===== src/rtl/prbs31_sync_checker_ber_window_monitor.sv =====
// Locked-mode error density monitor.
// Counts enabled bits modulo ERR_WINDOW (power of two) and the errors
// seen within the current window. resync_req fires combinationally on
// the enabled bit that brings the window error count to ERR_THRESH, so
// the parent can leave lock on that same bit.
//   clk, reset : clock, async active-high reset
//   en         : a locked, valid bit is being checked
//   err        : that bit mismatched the reference
//   resync_req : one-cycle request to re-synchronise
module ber_window_monitor #(
  parameter int ERR_WINDOW = 128,
  parameter int ERR_THRESH = 16
) (
  input  logic clk,
  input  logic reset,
  input  logic en,
  input  logic err,
  output logic resync_req
);
  localparam int WW = $clog2(ERR_WINDOW);
  localparam int EW = $clog2(ERR_THRESH + 1);
  localparam logic [EW-1:0] THR_M1 = EW'(ERR_THRESH - 1);

  logic [WW-1:0] win_bits;
  logic [EW-1:0] win_errs;
  logic          wrap;

  // Threshold is evaluated before the wrap clear, so a threshold hit on
  // the last bit of a window still requests resync.
  always_comb begin
    wrap       = &win_bits;
    resync_req = en && err && (win_errs == THR_M1);
  end

  // Clearing on resync leaves the window aligned to the next lock.
  always_ff @(posedge clk or posedge reset) begin
    if (reset) begin
      win_bits <= '0;
      win_errs <= '0;
    end else if (en) begin
      if (resync_req || wrap) begin
        win_bits <= '0;
        win_errs <= '0;
      end else begin
        win_bits <= win_bits + 1'b1;
        win_errs <= win_errs + EW'(err);
      end
    end
  end
endmodule


===== config.mk =====
export PLATFORM = asap7
export DESIGN_NAME = ber_window_monitor
export DESIGN_NICKNAME = d
export VERILOG_FILES = /design/src/rtl/prbs31_sync_checker_ber_window_monitor.sv
export SDC_FILE = /design/constraint.sdc
export NUM_CORES = 1
export LEC_CHECK = 0
export BUFFER_PORTS_ARGS = -buffer_cell BUFx2_ASAP7_75t_R
export CAP_MARGIN = 20
export CORE_MARGIN = 1
export CORE_UTILIZATION = 57
export CORNER = BC
export DETAILED_ROUTE_END_ITERATION = 7
export PLACE_DENSITY = 0.78
export SYNTH_ARGS = -nofsm -noshare
export SYNTH_HDL_FRONTEND = slang
export SYNTH_SLANG_ARGS = --single-unit

===== constraint.sdc =====
# times in ps, capacitances in fF
create_clock -name clk -period 200 [get_ports clk]
set_input_delay 40 -clock clk [delete_from_list [all_inputs] [get_ports clk]]
set_output_delay 40 -clock clk [all_outputs]
set_load 2 [all_outputs]

==> metrics.txt, run 1 <==
post-route ant nets=0; Inserted Diodes=0; core area=15.31 um^2; CTS clk-pin slew, worst paths=15 ps; die height=6.077 um; die area=36.93 um^2; number of port buffers=4; Final setup viols=0; dpl cell area=10.92 um^2; Max FO, Critical Path=5; startpoint types=flop; Synth top area share=0.4800; RSZ-0062 raised after global routing=false; Crit path arrival time=145 ps; CTS sink cnt=12; Layout area overhead=17.54%; post-DR vias/cell=5.392; width of the chip=6.077 um; Mapped Avg Cell Area=0.1663 um^2; DRC violations left=0; Final Hold Viols=0; H-tree levels=1; DP Wirelength=104.6 um; CTS max path bufs=2; Post-Syn Area=9.477 um^2; xor and xnor area share after synthesis=0.06769; sequential area share after synthesis=0.4800; Routability Congestion=0.4888; worst path required time=160 ps; CTS Hold Buffers Added=0; I/O Pins=5; worst skew pair latency=30 ps; leakage power=5.582 nW; fin area=11.14 um^2; clk_skew=1.657 ps; Post-Route WL=133 um; fillcell total=78; count of cell types in the netlist=21; main area contributors after synthesis=DFFASRHQNx1 (48%), AND3x4 (6.5%), AND2x2 (5.5%), OAI21x1 (4.9%), NAND2x1 (3.7%); Vias=550; Tot Pwr=456.0 uW; Max transition margin=0.7775; simple-gate share of the synthesized area=0.3400; layout cell share with drive strength beyond 1=0.3243; HP Class=in2async; pins over their slew limit=0; setup TNS=0 ps; root buf cell=BUFx2; Peak VDD IR=8.879 mV; DR pass1 iterations=2; Initial Util=0.6190; part of the cycle the worst path needs=0.9226; cells resized by post-CTS repair=0; Yosys warning count=1; kind of critical path=reg2out; global-route wire length before repair=223 um; Compound-Gate Fraction of Synth Area=0.06923; pre-CTS setup slack=23.74 ps; register bit total from synthesis=12; number of buffers created by CTS=3; status=finished clean; max-cap violation count=0; num rows=14; Routed WL per cell=1.304 um; Fin Hold WS=24.25 ps; CTS tree=built; vias in the first global route=527; GR Overflow Total=0; Final Worst Setup Slack=15.48 ps; largest net degree at the start of global routing=13; drt first-iter violations=12; fmax=5419 MHz; endpoint type of the worst setup path=output port; adder-cell share of the synthesized area=0; Nets=80; reg2reg path depth=4; Pwr per Cell Area=40,940 nW/um^2; GRT Total Usage=0.05280; Yosys top cell by area=DFFASRHQNx1; postcts setup bufs=0; Slew @ Worst Pin=71.19 ps; Syn Inst Count=57; min Tclk post-route=184.5 ps; largest family of logic cells by synthesized area=simple AND/OR/NAND/NOR gates
layout make-up:
type	instances	area, um^2	area share
Multi-Input combinational cell	38	4.520	0.4058
Sequential cell	12	4.549	0.4084
Tie cell	12	0.5249	0.04712
Tap cell	28	0.8165	0.07330
Timing Repair Buffer	4	0.2916	0.02618
Inverter	5	0.2187	0.01963
Clock buffer	3	0.2187	0.01963
metal layers:
layer  vias up  track usage  routed length (um)
M6           0            0                   0
M3          33      0.09701                  62
M4           6      0.02597                  13
M1         215            -                   -
M2         296       0.1099                  53
M5           0      0.02913                   3
M7           -            0                   0
placed cells by master, fill, tap and decap left out, drive strengths merged:
cell type / n
AO21: 1
AND5: 1
AND3: 6
DFFASRHQN: 12
AND2: 7
NAND2: 4
NOR2: 1
TIEHI: 12
XOR2: 2
OR3: 4
INV: 5
XNOR2: 2
OR5: 1
NOR3: 1
OAI21: 4
OA21: 1
OR4: 3
BUF: 7
synthesized netlist by cell type (all sizes together):
cell type  count
DFFASRHQN     12
AND2           7
AND3           6
INV            5
NAND2          4
OAI21          4
OR3            4
OR4            3
XNOR2          2
XOR2           2
AND5           1
AO21           1
BUF            1
NOR2           1
NOR3           1
OA21           1
OR5            1
TIEHI          1
through the flow:
stage	std cells	utilization
floorplan	68	-
global placement	99	0.7133
detailed placement	99	0.7133
CTS	102	0.7276
global route	102	0.7276
finish	102	0.7276
worst max-delay path, stage by stage (launching register included):
cell         delay [ps]
DFFASRHQNx1          53
INVx1                17
AND5x2               28
BUFx2                17
worst paths after layout:
path	slack, ps	to	startpoint
worst max-delay path	15	resync_req	win_errs[0]
worst min-delay path	24	win_bits[5]	reset
worst max register to register	28	win_bits[5]	win_bits[3]
worst min register to register	49	win_bits[6]	win_bits[6]
max in group asynchronous	163	win_bits[1]	reset
min in group clk	47	win_bits[0]	en
flip-flops by register name (all words and copies together) (netlist names):
name / cells
win_bits: 7
win_errs: 5
cell families after synthesis:
group,Yosys count
AND/OR/NAND/NOR,28
flip-flops,12
buffers and inverters,6
XOR/XNOR,4
AO/OA/AOI/OAI,6
other,1
power breakdown:
part / total, mW / internal (mW) / leakage [nW] / switching, mW
combinational: 0.186 / 0.122 / 4.02 / 0.0638
sequential: 0.222 / 0.164 / 1.43 / 0.0584
clock: 0.0475 / 0.0203 / 0.130 / 0.0272
total: 0.456 / 0.307 / 5.58 / 0.149
Note: power is estimated with default switching activity, not from simulation.
==> run 2: changes to the inputs <==
--- a/config.mk
+++ b/config.mk
@@ -7,11 +7,14 @@
 export LEC_CHECK = 0
 export BUFFER_PORTS_ARGS = -buffer_cell BUFx2_ASAP7_75t_R
 export CAP_MARGIN = 20
+export CELL_PAD_IN_SITES_DETAIL_PLACEMENT = 1
+export CELL_PAD_IN_SITES_GLOBAL_PLACEMENT = 2
+export CORE_ASPECT_RATIO = 1.25
 export CORE_MARGIN = 1
-export CORE_UTILIZATION = 57
+export CORE_UTILIZATION = 41
 export CORNER = BC
 export DETAILED_ROUTE_END_ITERATION = 7
-export PLACE_DENSITY = 0.78
+export PLACE_DENSITY_LB_ADDON = 0.1
 export SYNTH_ARGS = -nofsm -noshare
 export SYNTH_HDL_FRONTEND = slang
 export SYNTH_SLANG_ARGS = --single-unit
==> run 2 against run 1 <==
  * Global-route usage decreased by 0.48 points
  * Sequential power about the same
  * Hold slack got worse by 0.16 ps
  * Largest power group unchanged
  * Highest routed layer unchanged
==> metrics.txt, run 2 (synthesis gave the netlist of run 1 again) <==
flip-flop count of the largest register after layout=7; top layer in use=M5; largest net degree at the start of global routing=13; Peak VDD IR=8.936 mV; Final Hold Viols=0; WL M3=91 um; Slowest Stage Delay on Critical Path=55 ps; slowest cell on the critical path=DFFASRHQNx1; post-DR vias/cell=4.832; Final Worst Setup Slack=10.75 ps; Crit Reg-Reg Startpoint=win_errs[2]; root buf cell=BUFx2; Inserted Diodes=0; M4 Routed Length=9 um; leakage power=5.734 nW; number of port buffers=4; core area=21.88 um^2; worst reg-to-reg setup slack=28 ps; GRT Total Usage=0.04804; cells resized by post-CTS repair=0; Slew @ Worst Pin=74.17 ps; DR pass1 iterations=2; clk_skew=2.046 ps; die area=46.46 um^2; min Tclk post-route=189.2 ps; CP top delay family=flip-flops; worst skew pair latency=30 ps; Max FO, Critical Path=5; H-tree levels=1; register area=4.549 um^2; width of the chip=6.300 um; post-route ant nets=0; max-cap violation count=0; Top reg by flops=win_bits; Routability Congestion=0.4628; HP Class=in2async; Routed WL per cell=1.407 um; CTS Hold Buffers Added=0; Nets=80; Initial Util=0.4330; global-route wire length before repair=269 um; Fin Hold WS=24.09 ps; Multi-input gate area=4.520 um^2; pre-CTS setup slack=20.80 ps; RSZ-0062 raised after global routing=false; DRC violations left=0; postcts setup bufs=0; Max transition margin=0.7682; M2 WL=54 um; fillcell total=150; reg2reg path depth=4; GR Overflow Total=0; Layout area overhead=22.46%; startpoint types=flop; worst path required time=160 ps; num rows=19; Reg-to-Reg End=win_errs[1]; kind of critical path=reg2out; Core Util, Final=0.5303; Vias=546; fmax=5284 MHz; Post-Route WL=159 um; number of buffers created by CTS=3; CTS clk-pin slew, worst paths=17 ps; CTS max path bufs=2; Pwr per Cell Area=41,770 nW/um^2; vias in the first global route=586; DP Wirelength=129.9 um; layout cell share with drive strength beyond 1=0.3333; Crit path arrival time=149 ps; die height=7.375 um; drt first-iter violations=10; I/O Pins=5; CTS sink cnt=12; commonest non-fill, non-tap cells in the layout=DFFASRHQNx1 (12), TIEHIx1 (12), BUFx2 (7); Final setup viols=0; part of the cycle the worst path needs=0.9462; biggest regs=win_bits (7), win_errs (5); endpoint type of the worst setup path=output port; status=finished clean; pins over their slew limit=0; setup TNS=0 ps; CP Cell Sequence=INVx1, AND5x2, BUFx2; worst path bufs/invs=2; CTS tree=built; Tot Pwr=484.8 uW
-- run 2: cell count changes in the layout (fill, tap and decap cells not counted), sizes merged --
| cell | before | now |
|---|---|---|
| BUF | 7 | 8 |
-- run 2: metrics by stage --
stage | cells | area, um^2
floorplan | 68 | 9.958
global placement | 109 | 11.21
detailed placement | 109 | 11.21
CTS | 113 | 11.61
global route | 113 | 11.61
finish | 113 | 11.61
-- run 2: worst register-to-register path, stage by stage (launching register included) --
cell and delay [ps]:
DFFASRHQNx1 52, NOR2x1 15, AND5x2 26, OAI21x1 34, AND3x2 32
-- run 2: layout make-up --
class / count / area share
flip-flops and latches: 12 / 0.3920
multi-input cells: 38 / 0.3894
well taps: 38 / 0.09548
tie cells: 12 / 0.04523
clock buffers: 4 / 0.03392
repair buffers: 4 / 0.02513
inverters: 5 / 0.01884
-- run 2: per-layer routing --
metal  track usage  up-vias
M4         0.01845        7
M1               -      216
M7               0        -
M3          0.1155       22
M2         0.07840      301
M5         0.02021        0
M6               0        0
-- run 2: how the worst max path moves through the flow --
stage,slack [ps],endpoint,startpoint,cells after the start
after CTS,11,resync_req,win_errs[0],3
final,11,resync_req,win_errs[0],3
after detailed placement,21,win_errs[1],en,5
after floorplan,36,win_bits[5],win_bits[3],4
after global routing,7,resync_req,win_errs[0],3
after global placement,24,win_bits[4],en,5
-- run 2: where the power goes --
group          internal (mW)  switching (mW)
clock network         0.0425          0.0298
registers              0.164          0.0599
logic                  0.122          0.0663
total                  0.329           0.156
